This run uses the ASAP7 PDK with modified .lib files. The gates' delay, capacitance and power values were changed, so the results differ from those of the original ASAP7. The other PDK files (.lef, .gds, wire RC) are unchanged.

### config.mk
export PLATFORM = asap7
export DESIGN_NAME = run_length_detector
export DESIGN_NICKNAME = d
export VERILOG_FILES = /design/src/rtl/run_length_detector.sv
export SDC_FILE = /design/constraint.sdc
export NUM_CORES = 1
export LEC_CHECK = 0
export BUFFER_PORTS_ARGS = -buffer_cell BUFx2_ASAP7_75t_R
export CAP_MARGIN = 5
export CORE_MARGIN = 3
export CORE_UTILIZATION = 35
export CORNER = TC
export DETAILED_ROUTE_END_ITERATION = 8
export PLACE_DENSITY = 0.66
export SYNTH_ARGS = -nofsm -noshare
export SYNTH_HDL_FRONTEND = slang
export SYNTH_SLANG_ARGS = --single-unit
export TC_NLDM_LIB_FILES = /design/modified/asap7sc7p5t_AO_RVT_TT_nldm_211120.lib /design/modified/asap7sc7p5t_INVBUF_RVT_TT_nldm_220122.lib /design/modified/asap7sc7p5t_OA_RVT_TT_nldm_211120.lib /design/modified/asap7sc7p5t_SIMPLE_RVT_TT_nldm_211120.lib /design/modified/asap7sc7p5t_SEQ_RVT_TT_nldm_220123.lib
### constraint.sdc
# times in ps, capacitances in fF
create_clock -name clk -period 181 [get_ports clk]
set_input_delay 9.05 -clock clk [delete_from_list [all_inputs] [get_ports clk]]
set_output_delay 9.05 -clock clk [all_outputs]
set_load 0.5 [all_outputs]
### src/rtl/run_length_detector.sv
// run_length_detector: flags every run of RUN_LEN identical bits on a valid/ready serial stream.
// Optional accepted-detection counter is built only when RUN_DETECT_STATS_EN is defined.
module run_length_detector #(
  parameter int unsigned RUN_LEN = 2,
  parameter int unsigned OVERLAP = 0,
  parameter int unsigned CNT_W   = $clog2(RUN_LEN + 1),
  parameter int unsigned EVT_W   = 16
) (
  input  logic             clk,
  input  logic             rst_n,
  input  logic             clear,
  input  logic             in_valid,
  output logic             in_ready,
  input  logic             in_bit,
  output logic             det_valid,
  input  logic             det_ready,
  output logic             det_bit,
  output logic [CNT_W-1:0] run_cnt,
  output logic [1:0]       state_o,
  output logic [EVT_W-1:0] evt_count
);

  typedef enum logic [1:0] {
    IDLE  = 2'd0,
    COUNT = 2'd1,
    HOLD  = 2'd2
  } state_t;

  localparam logic [CNT_W-1:0] RunLenC   = CNT_W'(RUN_LEN);
  localparam logic [CNT_W-1:0] RunLenM1C = CNT_W'(RUN_LEN - 1);
  localparam logic [CNT_W-1:0] OneC      = CNT_W'(1);

  state_t           stateQ;
  logic             lastBit;
  logic             inAccept;
  logic             outAccept;
  logic [CNT_W-1:0] runNext;

  assign in_ready  = (stateQ != HOLD);
  assign inAccept  = in_valid && in_ready;
  assign outAccept = det_valid && det_ready;
  assign state_o   = stateQ;

  // run_cnt stays below RUN_LEN outside HOLD, so the increment cannot wrap
  assign runNext = run_cnt + OneC;

  // Run-tracking FSM; clear acts like reset and discards any same-cycle accept
  always_ff @(posedge clk or negedge rst_n) begin
    if (!rst_n) begin
      stateQ    <= IDLE;
      run_cnt   <= '0;
      lastBit   <= 1'b0;
      det_valid <= 1'b0;
      det_bit   <= 1'b0;
    end else if (clear) begin
      stateQ    <= IDLE;
      run_cnt   <= '0;
      lastBit   <= 1'b0;
      det_valid <= 1'b0;
      det_bit   <= 1'b0;
    end else begin
      case (stateQ)
        IDLE: begin
          if (inAccept) begin
            stateQ  <= COUNT;
            run_cnt <= OneC;
            lastBit <= in_bit;
          end
        end
        COUNT: begin
          if (inAccept) begin
            if (in_bit == lastBit) begin
              if (runNext == RunLenC) begin
                stateQ    <= HOLD;
                run_cnt   <= RunLenC;
                det_valid <= 1'b1;
                det_bit   <= lastBit;
              end else begin
                run_cnt <= runNext;
              end
            end else begin
              run_cnt <= OneC;
              lastBit <= in_bit;
            end
          end
        end
        HOLD: begin
          if (det_ready) begin
            det_valid <= 1'b0;
            if (OVERLAP != 0) begin
              // keep the run one short of RUN_LEN so the next equal bit re-detects
              stateQ  <= COUNT;
              run_cnt <= RunLenM1C;
            end else begin
              stateQ  <= IDLE;
              run_cnt <= '0;
            end
          end
        end
        default: begin
          stateQ    <= IDLE;
          run_cnt   <= '0;
          lastBit   <= 1'b0;
          det_valid <= 1'b0;
          det_bit   <= 1'b0;
        end
      endcase
    end
  end

`ifdef RUN_DETECT_STATS_EN
  logic [EVT_W-1:0] evtQ;

  // Saturating count of detections taken by the consumer
  always_ff @(posedge clk or negedge rst_n) begin
    if (!rst_n) begin
      evtQ <= '0;
    end else if (clear) begin
      evtQ <= '0;
    end else if (outAccept && (evtQ != {EVT_W{1'b1}})) begin
      evtQ <= evtQ + EVT_W'(1);
    end
  end

  assign evt_count = evtQ;
`else
  logic unusedAccept;
  assign unusedAccept = outAccept;
  assign evt_count    = '0;
`endif

endmodule

### asap7_excerpts/config.mk
# Excerpt of asap7/config.mk
# A value set with ?= is a default, which the design's own settings replace.
export DONT_USE_CELLS          = *x1p*_ASAP7* *xp*_ASAP7*
export DONT_USE_CELLS          += SDF* ICG*
export PLACE_DENSITY ?= 0.60
export MIN_ROUTING_LAYER       ?= M2
export MIN_CLK_ROUTING_LAYER   ?= M4
export MAX_ROUTING_LAYER       ?= M7
### asap7_excerpts/tech.lef
# Excerpt of asap7/lef/asap7_tech_1x_201209.lef
LAYER M1
  TYPE ROUTING ;
  DIRECTION VERTICAL ;
  PITCH 0.036 ;
  WIDTH 0.018 ;
END M1
LAYER M2
  TYPE ROUTING ;
  DIRECTION HORIZONTAL ;
  WIDTH 0.018 ;
  PITCH 0.045 0.036 ;
END M2
LAYER M3
  TYPE ROUTING ;
  DIRECTION VERTICAL ;
  PITCH 0.036 ;
  WIDTH 0.018 ;
END M3
LAYER M4
  TYPE ROUTING ;
  DIRECTION HORIZONTAL ;
  PITCH 0.048 ;
  WIDTH 0.024 ;
END M4
LAYER M5
  TYPE ROUTING ;
  DIRECTION VERTICAL ;
  PITCH 0.048 ;
  WIDTH 0.024 ;
END M5
LAYER M6
  TYPE ROUTING ;
  DIRECTION HORIZONTAL ;
  PITCH 0.064 ;
  WIDTH 0.032 ;
END M6
LAYER M7
  TYPE ROUTING ;
  DIRECTION VERTICAL ;
  PITCH 0.064 ;
  WIDTH 0.032 ;
  TYPE ROUTING ;
  DIRECTION VERTICAL ;
END M7
# Excerpt of asap7/lef/asap7sc7p5t_28_R_1x_220121a.lef
SITE asap7sc7p5t
  CLASS CORE ;
  SIZE 0.054 BY 0.270 ;
END asap7sc7p5t
### asap7_excerpts/setRC.tcl
# Excerpt of asap7/setRC.tcl
# kohm/um and fF/um, for estimates until the routed wires are extracted.
set_layer_rc -layer M2 -resistance 4.62311E-02 -capacitance 1.84542E-01
set_layer_rc -layer M3 -resistance 3.63251E-02 -capacitance 1.53955E-01
set_layer_rc -layer M4 -resistance 2.03083E-02 -capacitance 1.89434E-01
set_layer_rc -layer M5 -resistance 1.93005E-02 -capacitance 1.71593E-01
set_layer_rc -layer M6 -resistance 1.18619E-02 -capacitance 1.76146E-01
set_layer_rc -layer M7 -resistance 1.25311E-02 -capacitance 1.47030E-01
set_wire_rc -signal -resistance 3.23151E-02 -capacitance 1.73323E-01
set_wire_rc -clock -resistance 5.13971E-02 -capacitance 1.44549E-01
### asap7_excerpts/modified/cells.lib
/* modified .lib (not the original values) */
/* An excerpt, not the whole library; the values are the modified ones that the flow read. It holds,
   for a selection of cell families, the type with the most total area after synthesis of run 1. It
   also covers part of the worst setup path after layout of run 1. Some of that path's arcs have
   their delay table, with only the index points near the path's slews and loads. Of an arc's
   conditions, only those that set its delay on the path are kept. Further tables are examples, with
   their first few index points only. Units and nominal conditions, the same in each file, are given
   once. Everything else is left out. */
/* /design/modified/asap7sc7p5t_AO_RVT_TT_nldm_211120.lib (modified) */
library (asap7sc7p5t_AO_RVT_TT_nldm_211120) {
  delay_model : table_lookup;
  capacitive_load_unit (1,ff);
  leakage_power_unit : "1pW";
  time_unit : "1ps";
  voltage_unit : "1V";
  nom_voltage : 0.7;
  lu_table_template (delay_template_7x7_x1) {
    variable_1 : input_net_transition;
    variable_2 : total_output_net_capacitance;
  }
  cell (AOI21x1_ASAP7_75t_R) {
    area : 0.11664;
    leakage_power () {
      value : 58.4011;
    }
    pin (Y) {
      direction : output;
      function : "(!A1 * !B) + (!A2 * !B)";
      timing () {
        related_pin : "A1";
        timing_sense : negative_unate;
        timing_type : combinational;
        cell_rise (delay_template_7x7_x1) {
          index_1 ("5, 10, 20");
          index_2 ("0.36, 0.72, 1.44");
          values ( \
            "9.04639, 10.7382, 13.9889", \
            "10.4272, 12.103, 15.3732", \
            "12.4875, 14.5048, 18.1389" \
          );
        }
      }
    }
    pin (A1) {
      direction : input;
      capacitance : 0.923392;
    }
    pin (A2) {
      direction : input;
      capacitance : 0.79953;
    }
    pin (B) {
      direction : input;
      capacitance : 0.941527;
    }
  }
}
/* /design/modified/asap7sc7p5t_INVBUF_RVT_TT_nldm_220122.lib (modified) */
library (asap7sc7p5t_INVBUF_RVT_TT_nldm_211120) {
  lu_table_template (delay_template_7x7_x1) {
    variable_1 : input_net_transition;
    variable_2 : total_output_net_capacitance;
  }
  power_lut_template (power_template_7x7_x1) {
    variable_1 : input_transition_time;
    variable_2 : total_output_net_capacitance;
  }
  cell (BUFx2_ASAP7_75t_R) {
    area : 0.0729;
    leakage_power () {
      value : 62.756;
    }
    pin (Y) {
      direction : output;
      function : "A";
      timing () {
        related_pin : "A";
        timing_sense : positive_unate;
        timing_type : combinational;
        cell_rise (delay_template_7x7_x1) {
          index_1 ("5, 10, 20");
          index_2 ("1.44, 2.88, 5.76");
          values ( \
            "11.826, 14.1413, 18.3136", \
            "13.0674, 15.3341, 19.5828", \
            "15.3233, 17.6053, 21.7592" \
          );
        }
      }
      internal_power () {
        related_pin : "A";
        rise_power (power_template_7x7_x1) {
          index_1 ("5, 10, 20");
          index_2 ("1.44, 2.88");
          values ( \
            "0.180745, 0.189388", \
            "0.176954, 0.18488", \
            "0.169063, 0.174123" \
          );
        }
      }
    }
    pin (A) {
      direction : input;
      capacitance : 0.400709;
    }
  }
  cell (INVx1_ASAP7_75t_R) {
    area : 0.04374;
    leakage_power () {
      value : 34.788;
    }
    pin (Y) {
      direction : output;
      function : "!A";
      timing () {
        related_pin : "A";
        timing_sense : negative_unate;
        timing_type : combinational;
        cell_rise (delay_template_7x7_x1) {
          index_1 ("5, 10");
          index_2 ("0.72, 1.44, 2.88");
          values ( \
            "4.48965, 6.39681, 10.1241", \
            "5.65458, 7.55034, 11.2534" \
          );
        }
      }
    }
    pin (A) {
      direction : input;
      capacitance : 0.52074;
    }
  }
}
/* /design/modified/asap7sc7p5t_OA_RVT_TT_nldm_211120.lib (modified) */
library (asap7sc7p5t_OA_RVT_TT_nldm_211120) {
  lu_table_template (delay_template_7x7_x1) {
    variable_1 : input_net_transition;
    variable_2 : total_output_net_capacitance;
  }
  cell (OA33x2_ASAP7_75t_R) {
    area : 0.1458;
    pin (Y) {
      direction : output;
      function : "(A1 * B1) + (A1 * B2) + (A1 * B3) + (A2 * B1) + (A2 * B2) + (A2 * B3) + (A3 * B1) + (A3 * B2) + (A3 * B3)";
      timing () {
        related_pin : "B1";
        timing_sense : positive_unate;
        timing_type : combinational;
        when : "(A1 * !A2 * !A3 * !B2 * !B3)";
        cell_fall (delay_template_7x7_x1) {
          index_1 ("20, 40");
          index_2 ("1.44, 2.88");
          values ( \
            "33.0006, 36.8407", \
            "35.997, 39.829" \
          );
        }
      }
    }
    pin (A1) {
      direction : input;
      capacitance : 0.562171;
    }
    pin (A2) {
      direction : input;
      capacitance : 0.529555;
    }
    pin (A3) {
      direction : input;
      capacitance : 0.599981;
    }
    pin (B1) {
      direction : input;
      capacitance : 0.59826;
    }
    pin (B2) {
      direction : input;
      capacitance : 0.57713;
    }
    pin (B3) {
      direction : input;
      capacitance : 0.637724;
    }
  }
  cell (OAI21x1_ASAP7_75t_R) {
    area : 0.11664;
    leakage_power () {
      value : 58.8357;
    }
    pin (Y) {
      direction : output;
      function : "(!A1 * !A2) + (!B)";
      timing () {
        related_pin : "B";
        timing_sense : negative_unate;
        timing_type : combinational;
        when : "(!A1 * A2)";
        cell_rise (delay_template_7x7_x1) {
          index_1 ("10, 20, 40");
          index_2 ("0.72, 1.44, 2.88");
          values ( \
            "6.23407, 7.5648, 9.95578", \
            "8.24953, 10.0667, 13.0284", \
            "10.9738, 13.5627, 17.6419" \
          );
        }
      }
    }
    pin (A1) {
      direction : input;
      capacitance : 1.21252;
    }
    pin (A2) {
      direction : input;
      capacitance : 1.03822;
    }
    pin (B) {
      direction : input;
      capacitance : 1.36325;
    }
  }
}
/* /design/modified/asap7sc7p5t_SIMPLE_RVT_TT_nldm_211120.lib (modified) */
library (asap7sc7p5t_SIMPLE_RVT_TT_nldm_211120) {
  lu_table_template (delay_template_7x7_x1) {
    variable_1 : input_net_transition;
    variable_2 : total_output_net_capacitance;
  }
  power_lut_template (power_template_7x7_x1) {
    variable_1 : input_transition_time;
    variable_2 : total_output_net_capacitance;
  }
  cell (AND4x1_ASAP7_75t_R) {
    area : 0.10206;
    leakage_power () {
      value : 35.9298;
    }
    pin (Y) {
      direction : output;
      function : "(A * B * C * D)";
      timing () {
        related_pin : "A";
        timing_sense : positive_unate;
        timing_type : combinational;
        cell_rise (delay_template_7x7_x1) {
          index_1 ("5, 10, 20");
          index_2 ("0.72, 1.44, 2.88");
          values ( \
            "23.2463, 26.8873, 33.0488", \
            "24.2426, 27.9148, 34.0309", \
            "26.5492, 30.1864, 36.3269" \
          );
        }
      }
    }
    pin (A) {
      direction : input;
      capacitance : 0.558943;
    }
    pin (B) {
      direction : input;
      capacitance : 0.51937;
    }
    pin (C) {
      direction : input;
      capacitance : 0.516346;
    }
    pin (D) {
      direction : input;
      capacitance : 0.533712;
    }
  }
  cell (NAND2x1_ASAP7_75t_R) {
    area : 0.08748;
    leakage_power () {
      value : 48.3548;
    }
    pin (Y) {
      direction : output;
      function : "(!A) + (!B)";
      timing () {
        related_pin : "A";
        timing_sense : negative_unate;
        timing_type : combinational;
        cell_rise (delay_template_7x7_x1) {
          index_1 ("5, 10, 20");
          index_2 ("0.72, 1.44, 2.88");
          values ( \
            "6.33003, 8.13819, 11.6649", \
            "7.37642, 9.24394, 12.7589", \
            "9.60793, 11.4402, 14.9987" \
          );
        }
      }
      internal_power () {
        related_pin : "B";
        rise_power (power_template_7x7_x1) {
          index_1 ("5, 10, 20");
          index_2 ("0.72, 1.44");
          values ( \
            "0.345133, 0.358862", \
            "0.331555, 0.342312", \
            "0.318123, 0.326308" \
          );
        }
      }
    }
    pin (A) {
      direction : input;
      capacitance : 0.752539;
    }
    pin (B) {
      direction : input;
      capacitance : 0.752652;
    }
  }
  cell (OR3x1_ASAP7_75t_R) {
    area : 0.08748;
    leakage_power () {
      value : 76.0656;
    }
    pin (Y) {
      direction : output;
      function : "(A) + (B) + (C)";
    }
    pin (A) {
      direction : input;
      capacitance : 0.632915;
    }
    pin (B) {
      direction : input;
      capacitance : 0.591776;
    }
    pin (C) {
      direction : input;
      capacitance : 0.592082;
    }
  }
  cell (OR4x1_ASAP7_75t_R) {
    area : 0.10206;
    pin (Y) {
      direction : output;
      function : "(A) + (B) + (C) + (D)";
      timing () {
        related_pin : "B";
        timing_sense : positive_unate;
        timing_type : combinational;
        cell_fall (delay_template_7x7_x1) {
          index_1 ("10, 20");
          index_2 ("1.44, 2.88");
          values ( \
            "33.1246, 38.6644", \
            "34.9475, 40.4868" \
          );
        }
      }
    }
    pin (A) {
      direction : input;
      capacitance : 0.637907;
    }
    pin (B) {
      direction : input;
      capacitance : 0.590485;
    }
    pin (C) {
      direction : input;
      capacitance : 0.586121;
    }
    pin (D) {
      direction : input;
      capacitance : 0.606938;
    }
  }
  cell (TIEHIx1_ASAP7_75t_R) {
    area : 0.04374;
    leakage_power () {
      value : 0.438416;
    }
    pin (H) {
      direction : output;
      function : "1";
    }
  }
  cell (XNOR2x1_ASAP7_75t_R) {
    area : 0.17496;
    leakage_power () {
      value : 199.819;
    }
    pin (Y) {
      direction : output;
      function : "(A * B) + (!A * !B)";
      timing () {
        related_pin : "A";
        timing_sense : positive_unate;
        timing_type : combinational;
        when : "B";
        cell_fall (delay_template_7x7_x1) {
          index_1 ("20, 40");
          index_2 ("1.44, 2.88");
          values ( \
            "16.2165, 18.9488", \
            "19.6673, 22.4622" \
          );
        }
      }
    }
    pin (A) {
      direction : input;
      capacitance : 1.45878;
    }
    pin (B) {
      direction : input;
      capacitance : 1.4557;
    }
  }
}
/* /design/modified/asap7sc7p5t_SEQ_RVT_TT_nldm_220123.lib (modified) */
library (asap7sc7p5t_SEQ_RVT_TT_nldm_220123) {
  lu_table_template (delay_template_7x7) {
    variable_1 : input_net_transition;
    variable_2 : total_output_net_capacitance;
  }
  power_lut_template (passive_power_template_7x1) {
    variable_1 : input_transition_time;
  }
  cell (DFFASRHQNx1_ASAP7_75t_R) {
    area : 0.37908;
    leakage_power () {
      value : 170.247;
    }
    pin (QN) {
      direction : output;
      function : "IQN";
      timing () {
        related_pin : "CLK";
        timing_sense : non_unate;
        timing_type : rising_edge;
        cell_fall (delay_template_7x7) {
          index_1 ("10, 20");
          index_2 ("0.72, 1.44, 2.88, 5.76");
          values ( \
            "46.4639, 51.4778, 59.293, 70.8421", \
            "49.3513, 54.3665, 62.1833, 73.7344" \
          );
        }
      }
    }
    pin (CLK) {
      direction : input;
      capacitance : 0.435125;
      internal_power () {
        when : "(!D * !RESETN * !SETN * !QN)";
        rise_power (passive_power_template_7x1) {
          index_1 ("5, 10");
          values ( \
            "0.272354, 0.26939" \
          );
        }
      }
    }
    pin (D) {
      direction : input;
      capacitance : 0.527978;
    }
    pin (RESETN) {
      direction : input;
      capacitance : 0.695403;
    }
    pin (SETN) {
      direction : input;
      capacitance : 1.01468;
    }
    ff (IQN,IQNN) {
      clear : "!SETN";
      clocked_on : "CLK";
      next_state : "!D";
      preset : "!RESETN";
    }
  }
}
(results with the modified .lib)
# After elaboration in Yosys (flattened, before gate mapping)
# Cells that the tools add are included.
[totals]
in_bits = 6
out_inout_bits = 23
ff_bits = 7
[classes]
addsub = 1
eq_ne = 14
mux = 28
reduce_logical = 8
[ops]
columns = ["op", "n"]
rows = [
  ["2-to-1 mux 2 bit", 10],
  ["inequality test 3 bit (second input constant)", 6],
  ["2-to-1 mux 1 bit", 13],
  ["one-hot mux 2 bit (3 select lines)", 2],
  ["AND reduction 5 bit", 2],
  ["AND reduction 4 bit", 2],
  ["inequality test 2 bit (second input constant)", 3],
  ["one-hot mux 1 bit (3 select lines)", 2],
  ["== test 2 bit (second input constant)", 2],
  ["AND reduction 3 bit", 1],
  ["adder 2 x 1 -> 2 bit (second input constant)", 1],
  ["== test 2 x 1 -> 1 bit (second input constant)", 1],
  ["logical NOT 2 bit", 1],
  ["inequality test 2 x 1 -> 1 bit (second input constant)", 1],
  ["one-hot mux 1 bit (2 select lines)", 1],
  ["OR reduction 2 bit", 1],
  ["== test 1 bit", 1],
  ["logical AND 1 bit", 1],
]

# Logic depth before layout (Yosys ltp)
# Gate-level depths: netlist of run 1.
[depth]
word_depth = 7
depth_mapped = 5
ltp_nobuf = 4

# Least setup slack after synthesis of run 1
# Ideal clock, no wire load.
[synth_timing]
kind = "reg2reg"
start = "reg lastBit"
end = "reg det_bit"
required_time_ps = 160.9
stages_incl_launch_ff = 5
path_buffers = 0
setup_slack_ps = 0.0
t_arrival_ps = 160.9
period_less_slack_ps = 181.0
cell_sequence = "DFFASRHQNx1 -> XNOR2x1 -> OR4x1 -> OA33x2 -> OAI21x1"
[synth_via]
elab_chain_len = 5
elab_cells_between_ends = 8
cone_classes = "eq/ne: 2; mux: 5; reduce/logical: 1"
[synth_rtl]
columns = ["item", "line_no", "source"]
rows = [
  ["start, declared", "34", "logic lastBit;"],
  ["start signal, assigned", "67", "lastBit <= in_bit;"],
  ["start signal, assigned", "83", "lastBit <= in_bit;"],
  ["2-to-1 mux 1 bit", "73", "if (runNext == RunLenC) begin"],
  ["2-to-1 mux 1 bit", "72", "if (in_bit == lastBit) begin"],
  ["2-to-1 mux 1 bit", "71", "if (inAccept) begin"],
  ["one-hot mux 1 bit (2 select lines)", "62", "case (stateQ)"],
  ["2-to-1 mux 1 bit", "55", "end else if (clear) begin"],
  ["end signal, assigned", "77", "det_bit <= lastBit;"],
  ["end, declared", "17", "output logic det_bit,"],
]
# Several ways; a longest one is shown, not always the timed one. The select of a mux whose other input is x is not followed.
# A chain may end at the register's enable or synchronous reset.

# Worst setup path after layout of run 1
# Ends and elaborated chain as after synthesis.

# Cells and area after synthesis of run 1, for the excerpt's cell types
[synth_cell_usage]
columns = ["cell", "n", "area_um2"]
rows = [
  ["DFFASRHQNx1", 7, 2.654],
  ["BUFx2", 16, 1.166],
  ["NAND2x1", 4, 0.350],
  ["OAI21x1", 3, 0.350],
  ["INVx1", 6, 0.262],
  ["OR3x1", 3, 0.262],
  ["AOI21x1", 2, 0.233],
  ["AND4x1", 2, 0.204],
  ["OR4x1", 2, 0.204],
  ["XNOR2x1", 1, 0.175],
  ["OA33x2", 1, 0.146],
  ["TIEHIx1", 1, 0.044],
  ["types not in the excerpt (10)", 14, 1.429],
  ["total", 62, 7.480],
]

# Cell delays on the worst setup path of the routed design of run 1
# With extracted wires. A load is pins plus wire; the timer also models wire resistance, so a delay can differ from the table's value at that load.
[layout_launch]
kind = "reg2reg"
launch_clock_arrival_ps = 23.9
[layout_arcs]
columns = ["cell", "pins", "edge_in_out", "input_wire_delay_ps", "input_transition_ps", "load_cap_fF", "arc_delay_ps"]
rows = [
  ["DFFASRHQNx1", "CLK to QN", "rise to fall", 0.0, 10.0, 2.03, 54.6],
  ["XNOR2x1", "A to Y", "fall to fall", 0.1, 28.1, 2.30, 19.2],
  ["OR4x1", "B to Y", "fall to fall", 0.3, 14.1, 2.32, 37.2],
  ["OA33x2", "B1 to Y", "fall to fall", 0.2, 21.8, 1.47, 33.3],
  ["OAI21x1", "B to Y", "fall to rise", 0.1, 13.9, 0.89, 7.3],
]
[layout_capture]
t_arrival_ps = 176.4
required_time_ps = 187.0
setup_slack_ps = 10.6

(results with the modified .lib)
==> results of run 1 <==
critical path: stages (launching register included):
cell and delay [ps]:
DFFASRHQNx1 55, XNOR2x1 19, OR4x1 37, OA33x2 33
OAI21x1 7
synthesized netlist by cell type, drive strengths merged:
cell       number
OAI21           3
AND3            2
OR2             1
DFFASRHQN       7
BUF            18
TIEHI           1
AOI22           1
XNOR2           1
AND4            2
AOI21           2
AO21            3
OA21            2
OA33            1
NAND2           4
TIELO           1
OR4             2
INV             8
OR3             3
per-layer routing:
layer / part of all wire / wire length [um]
M5: 0.088 / 18
M4: 0.22 / 45
M2: 0.26 / 54
M7: 0 / 0
M3: 0.42 / 86
M6: 0 / 0
per-stage QoR:
step	hold slack, ps	instance area (um^2)	util
finish	7.42	9.64	0.486
detailed placement	4.63	9.10	0.459
floorplan	-9.15	8.40	-
CTS	8.03	9.64	0.486
global route	8.04	9.64	0.486
global placement	4.69	9.10	0.459
sequential cells by signal, indices dropped and copies added (netlist names):
signal / count
run_cnt: 2
state_o: 2
det_bit: 1
det_valid: 1
lastBit: 1
power by group through the flow:
stage	clock network (mW)	logic, mW	registers [mW]
6_report	0.0425	0.0329	0.0355
5_1_grt	0.0444	0.0351	0.0356
4_1_cts	0.0426	0.0325	0.0355
3_5_place_dp	0	0.0312	0.0359
3_3_place_gp	0	0.0312	0.0359
2_1_floorplan	0	0.0286	0.0360
worst paths after layout:
kind | endpoint | cells after the start | start | slack (ps)
max | det_bit | 4 | lastBit | 11
min | lastBit | 4 | rst_n | 7
max reg2reg | det_bit | 4 | lastBit | 11
min reg2reg | det_bit | 1 | det_bit | 52
max in group asynchronous | run_cnt[1] | 4 | rst_n | 159
min in group clk | det_bit | 3 | clear | 9
cell type report:
type / instances / area share
clock buffer: 4 / 0.0333
inverter: 8 / 0.0454
multi-input combinational: 27 / 0.295
sequential: 7 / 0.275
tap: 32 / 0.0968
tie: 23 / 0.104
timing repair buffer: 19 / 0.150
kinds of logic after synthesis:
family | Yosys count | share of synthesized area
buf+inv | 26 | 0.253
simple gates | 14 | 0.175
xor+xnor | 1 | 0.0234
other cells | 2 | 0.0117
flops | 7 | 0.355
compound gates | 12 | 0.181
==> impl_results.md, run 1 <==
- Area grow syn2layout: 28.8%
- TritonCTS clock tree: built
- WP data required: 187 ps
- Register area: 2.65 um^2
- Core ar.: 19.8 um^2
- CTS root buf: BUFx2
- Outcome: completed
- Logic pwr share: 0.297
- Initial DRC count: 4
- Area of the multi-input gates: 2.84 um^2
- # fillers: 127
- Count of cell types in the netlist: 22
- First-pass GRT wire length: 284 um
- Share of the synthesized area in the top cell type: 0.355
- Min cycle time layout: 170 ps
- Final period utilization: 0.942
- Postcts setup bufs: 0
- F_max: 5.87 GHz
- Switch share: 0.296
- Pre-antenna DRT Iters: 3
- Routing usage on M2: 0.0309
- Setup TNS: 0 ps
- Post-cts sizing count: 0
- Drt drc: 0
- Area leader, netlist: DFFASRHQNx1
- Cell row count: 16
- I/O pin total: 29
- Layout cell share with drive strength beyond 1: 0.341
- Max-slew violation count: 0
- Maxcap violations: 0
- Vias: 580
- Worst min path class: in2async
- Average cell area after synthesis: 0.121 um^2
- CP Capture Type: flip-flop
- Final setup viols: 0
- WL per Instance: 1.70 um
- Die H: 10.6 um
- Num CTS Buffers: 3
- Synthesized instance count: 62
- Total number of yosys warnings: 1
- Crit path launch type: flip-flop
- RSZ-0062 raised after global routing: false
- Post-CTS Hold Fix Bufs: 3
- Vias in the first global route: 523
- Sequential share of the synthesized area: 0.355
- Synthesized area: 7.48 um^2
- Worst vdd ir: 0.00384 V
- Crit path kind: reg2reg
- Final WS setup: 10.6 ps
- Most common cell after layout, fill and taps aside: BUFx2
- Routability cong.: 0.459
- CP max FO: 3
- H-tree depth: 1
- ANT nets after route: 0
- Clk pwr share: 0.383
- Worst slew pin tran: 39.0 ps
- CTS max path bufs: 2
- Top cells by area, synth: DFFASRHQNx1 35%, BUFx2 16%, NAND2x1 4.7%
- Die X: 10.6 um
- Initial core utilization: 0.377
- Arrival @ worst endpoint: 176 ps
- Sequential power share: 0.320
- Fin Clk Skew: 1.40 ps
- Die area: 113 um^2
- GR Layer Usage M3: 0.0371
- Slew margin rel.: 0.878
- PD cells: 11500 nW/um^2
- CTS sink count: 7
- Port Buffers: 12
- Final Hold Fails: 0
- WL final: 204 um
- Design internal power: 0.0781 mW
- Tot GR Track Use: 0.0214
- Dpl cells: 113
- Busiest layer in global routing: M3
- Clock network latency to the later pin of the worst-skew pair: 24 ps
- M4 Use GR: 0.0301
- Non-Filler Instances: 120
- Largest net degree at the start of global routing: 8
- Dpl ws: 11.1 ps
- Pleak: 3.45 nW
- Detailed placer's ending HPWL: 178 um
- Total power draw: 0.111 mW
- Via/cell ratio: 4.83
- Most frequent cells in the layout: 18 x BUFx2, 16 x TIELOx1, 7 x DFFASRHQNx1, 7 x TIEHIx1, 6 x INVx1
- Number of synthesized register bits: 7
- Worst-path clk slew: 10 ps
- N_diodes: 0
- Grt ovf: 0
- Fin nets: 95
- Psw: 0.0328 mW
No activity file was read; power rests on OpenSTA's default activity.
==> inputs of run 2 (changes only) <==
--- a/config.mk
+++ b/config.mk
@@ -10,8 +10,10 @@
 export CORE_MARGIN = 3
 export CORE_UTILIZATION = 35
 export CORNER = TC
+export CTS_BUF_LIST = BUFx16f_ASAP7_75t_R
 export DETAILED_ROUTE_END_ITERATION = 8
 export PLACE_DENSITY = 0.66
+export SETUP_SLACK_MARGIN = 20.0
 export SYNTH_ARGS = -nofsm -noshare
 export SYNTH_HDL_FRONTEND = slang
 export SYNTH_SLANG_ARGS = --single-unit
(results with the modified .lib)
==> impl_results.md, run 2 (synthesized netlist as in run 1, its figures left out) <==
- CTS root buf: BUFx16f
- Port Buffers: 12
- Die H: 10.6 um
- TritonCTS clock tree: built
- PD cells: 20200 nW/um^2
- Via/cell ratio: 4.87
- Max-slew violation count: 0
- Tot GR Track Use: 0.0234
- ANT nets after route: 0
- Slew margin rel.: 0.897
- Drt drc: 0
- Final setup viols: 0
- Setup TNS: 0 ps
- Final WS setup: 16.5 ps
- Dpl ws: 12.8 ps
- Fin Clk Skew: 0.534 ps
- I/O pin total: 29
- Cell row count: 16
- Final period utilization: 0.909
- Die X: 10.6 um
- Outcome: completed
- Die area: 113 um^2
- Arrival @ worst endpoint: 169 ps
- F_max: 6.08 GHz
- Crit path launch type: flip-flop
- Initial DRC count: 0
- Pre-antenna DRT Iters: 1
- Most common cell after layout, fill and taps aside: TIELOx1
- Most frequent cells in the layout: 16 x TIELOx1, 14 x BUFx2, 8 x BUFx3
- RSZ-0062 raised after global routing: true
- N_diodes: 0
- CTS max path bufs: 2
- Worst vdd ir: 0.00792 V
- # fillers: 120
- Area grow syn2layout: 46.4%
- H-tree depth: 1
- Worst min path class: in2async
- Largest net degree at the start of global routing: 8
- Vias: 609
- Vias in the first global route: 604
- Grt ovf: 0
- Pleak: 4.54 nW
- CTS sink count: 7
- Worst slew pin tran: 32.9 ps
- Layout cell share with drive strength beyond 1: 0.376
- Clock network latency to the later pin of the worst-skew pair: 23 ps
- First-pass GRT wire length: 310 um
- Final Hold Fails: 0
- Area of the multi-input gates: 2.90 um^2
- Fin nets: 100
- Maxcap violations: 0
- Worst-path clk slew: 5 ps
- Routability cong.: 0.469
- Min cycle time layout: 165 ps
- CP Capture Type: flip-flop
- Detailed placer's ending HPWL: 177 um
- WL final: 214 um
- WL per Instance: 1.71 um
- Core ar.: 19.8 um^2
- R2R cell count: 4
- Crit path kind: reg2reg
- CP max FO: 3
- Initial core utilization: 0.377
- Num CTS Buffers: 3
- Register area: 2.65 um^2
- WP data required: 186 ps
==> run 2: cell count changes in the layout (fill, tap and decap cells not counted), sizes merged <==
cell	delta
BUF	+4
INV	+1
==> run 2: final timing paths <==
| kind | from | end | slack, ps |
|---|---|---|---|
| max | lastBit | det_bit | 16 |
| min | rst_n | state_o[0] | 0.3 |
| max reg2reg | lastBit | det_bit | 16 |
| min reg2reg | det_bit | det_bit | 51 |
| max in group asynchronous | rst_n | lastBit | 168 |
| min in group clk | clear | det_bit | 10 |
==> run 2: report_power, final <==
group	leakage [nW]	total (mW)	internal (mW)	switching [mW]
clock network	0.723	0.144	0.121	0.0232
registers	0.626	0.0358	0.0340	0.00180
logic	3.19	0.0406	0.0230	0.0176
total	4.54	0.221	0.178	0.0426
==> run 2: timing repair <==
action / 4_1_cts / 5_1_grt
hold buffers: 2 / 0
setup endpoints to repair: 2 / 6
gates cloned: 0 / 0
pin swaps: 3 / 7
resized for setup: 1 / 2
setup buffers: 2 / 4
hold endpoints to repair: 7 / 0
==> run 2: cell type report <==
class | count | area share
timing repair buffer | 24 | 0.184
sequential | 7 | 0.242
inverter | 8 | 0.0399
tap | 32 | 0.0852
multi-input combinational | 27 | 0.265
clock inverter | 1 | 0.00399
clock buffer | 3 | 0.0879
tie | 23 | 0.0919
==> run 2: critical path, cell delays in order (launching register included) <==
cell and delay [ps]:
DFFASRHQNx1 53, XNOR2x1 18, OR4x1 36, OA33x2 33, OAI21x1 7
==> run 2: stage by stage <==
step                area (um^2)  power, mW  hold slack [ps]  std cells   util
global placement           9.10     0.0671             4.62        113  0.459
detailed placement         9.10     0.0671             4.79        113  0.459
finish                     10.9      0.221            0.268        125  0.552
global route               10.9      0.228            0.906        125  0.552
CTS                        10.5      0.215            0.356        121  0.529
floorplan                  8.40     0.0646            -9.15         83      -
==> run 2: per-layer routing <==
layer / vias to the layer above / track usage / wire length, um
M7: - / 0 / 0
M4: 23 / 0.0280 / 43
M5: 0 / 0.0174 / 24
M2: 318 / 0.0364 / 60
M3: 45 / 0.0368 / 85
M6: 0 / 0 / 0
M1: 223 / - / -
==> inputs of run 3 (changes only) <==
--- a/config.mk
+++ b/config.mk
@@ -13,6 +13,7 @@
 export CTS_BUF_LIST = BUFx16f_ASAP7_75t_R
 export DETAILED_ROUTE_END_ITERATION = 8
 export PLACE_DENSITY = 0.66
+export RECOVER_POWER = 100
 export SETUP_SLACK_MARGIN = 20.0
 export SYNTH_ARGS = -nofsm -noshare
 export SYNTH_HDL_FRONTEND = slang
(results with the modified .lib)
==> impl_results.md, run 3 (synthesized netlist as in run 1, its figures left out) <==
- TritonCTS clock tree: built
- CTS sink count: 7
- Arrival @ worst endpoint: 184 ps
- Max incr delay on CP: 53 ps
- Fin Clk Skew: 0.530 ps
- PD cells: 20200 nW/um^2
- Routability cong.: 0.469
- Die H: 10.6 um
- Pre-antenna DRT Iters: 2
- Tot GR Track Use: 0.0234
- Worst Path Buf+Inv: 2
- Critical path's slowest cell: DFFASRHQNx1
- Via/cell ratio: 4.77
- Fin nets: 100
- Initial core utilization: 0.377
- CP dominant cell by count: BUFx2
- Crit path cell chain: XNOR2x1 -> OR4x1 -> BUFx2 -> BUFx2 -> AO21x1
- ANT nets after route: 0
- N_diodes: 0
- First-pass GRT wire length: 310 um
- Min cycle time layout: 167 ps
- R2R cell count: 5
- Slew margin rel.: 0.898
- Worst-path clk slew: 5 ps
- CTS root buf: BUFx16f
- Reg2reg start: lastBit
- Setup TNS: 0 ps
- CP startpoint: lastBit
- Most frequent cells in the layout: 18 x BUFx2, 16 x TIELOx1, 7 x INVx1, 7 x DFFASRHQNx1, 7 x TIEHIx1
- WL final: 213 um
- RSZ-0062 raised after global routing: true
- CTS max path bufs: 2
- Pleak: 4.30 nW
- Area grow syn2layout: 44.0%
- Worst slew pin tran: 32.7 ps
- # fillers: 119
- Initial DRC count: 3
- Num CTS Buffers: 3
- Core ar.: 19.8 um^2
- Core Util, Final: 0.543
- Crit path launch type: flip-flop
- F_max: 5.98 GHz
- WP data required: 197 ps
- Cell row count: 16
- Flop-to-flop setup slack: 14 ps
- Final period utilization: 0.925
- Worst vdd ir: 0.00790 V
- Max-slew violation count: 0
- Final Hold Fails: 0
- Final setup viols: 0
- H-tree depth: 1
- Die X: 10.6 um
- Cell depth of the worst setup path: 5
- Layout cell share with drive strength beyond 1: 0.376
- Detailed placer's ending HPWL: 177 um
- Most common cell after layout, fill and taps aside: BUFx2
- Largest net degree at the start of global routing: 8
- Clock network latency to the later pin of the worst-skew pair: 23 ps
- Crit path kind: reg2reg
- Die area: 113 um^2
- Grt ovf: 0
- Maxcap violations: 0
- CP Capture Type: flip-flop
- Worst min path class: in2async
- Port Buffers: 12
- Outcome: completed
- CP max FO: 3
- Vias in the first global route: 604
- WL per Instance: 1.70 um
- Drt drc: 0
- I/O pin total: 29
- Delay-heaviest family, CP: flip-flops
- Vias: 596
-- run 3: metal layers --
metal | vias up | GRT usage | wire length [um] | part of all wire
M1 | 223 | - | - | -
M2 | 304 | 0.0364 | 62 | 0.29
M3 | 48 | 0.0368 | 82 | 0.38
M4 | 21 | 0.0280 | 42 | 0.20
M5 | 0 | 0.0174 | 25 | 0.12
M6 | 0 | 0 | 0 | 0
M7 | - | 0 | 0 | 0
-- run 3: final timing paths --
check / endpoint
hold / removal: state_o[0]
hold reg to reg: det_bit
max in group asynchronous: lastBit
setup / recovery: state_o[0]
min in group clk: det_bit
setup reg to reg: state_o[0]
-- run 3: repair_timing --
item                                    in CTS  in global routing
setup buffers                                2                  4
hold buffers                                 2                  0
endpoints found under the setup margin       2                  6
hold endpoints to repair                     7                  0
gates cloned                                 0                  0
pin swaps                                    3                  7
resized for setup                            1                  2
-- run 3: final cells by class --
class	instances	area [um^2]	area share
clock buffer	3	0.962	0.0893
tap	32	0.933	0.0866
multi-input combinational	27	2.90	0.269
tie	23	1.01	0.0934
timing repair buffer	24	1.84	0.171
inverter	8	0.437	0.0406
sequential	7	2.65	0.246
clock inverter	1	0.0437	0.00406
-- run 3: through the flow --
| step | power (mW) | hold WS (ps) | cells | setup WS [ps] | area (um^2) |
|---|---|---|---|---|---|
| 6_report | 0.218 | 0.265 | 125 | 13.7 | 10.8 |
| 5_1_grt | 0.225 | 0.906 | 125 | 7.98 | 10.8 |
| 4_1_cts | 0.215 | 0.356 | 121 | 14.4 | 10.5 |
| 3_5_place_dp | 0.0671 | 4.79 | 113 | 12.8 | 9.10 |
| 3_3_place_gp | 0.0671 | 4.62 | 113 | 13.9 | 9.10 |
| 2_1_floorplan | 0.0646 | -9.15 | 83 | 2.39 | 8.40 |
-- run 3: power breakdown --
| group | switching (mW) | internal, mW | leakage [nW] |
|---|---|---|---|
| clock | 0.0232 | 0.121 | 0.723 |
| sequential | 0.00164 | 0.0340 | 0.626 |
| combinational | 0.0174 | 0.0208 | 2.96 |
-- run 3: worst register-to-register path, stage by stage, from the launching register on --
cell and delay [ps]:
DFFASRHQNx1 53, XNOR2x1 18, OR4x1 36, BUFx2 18, BUFx2 14, AO21x1 22
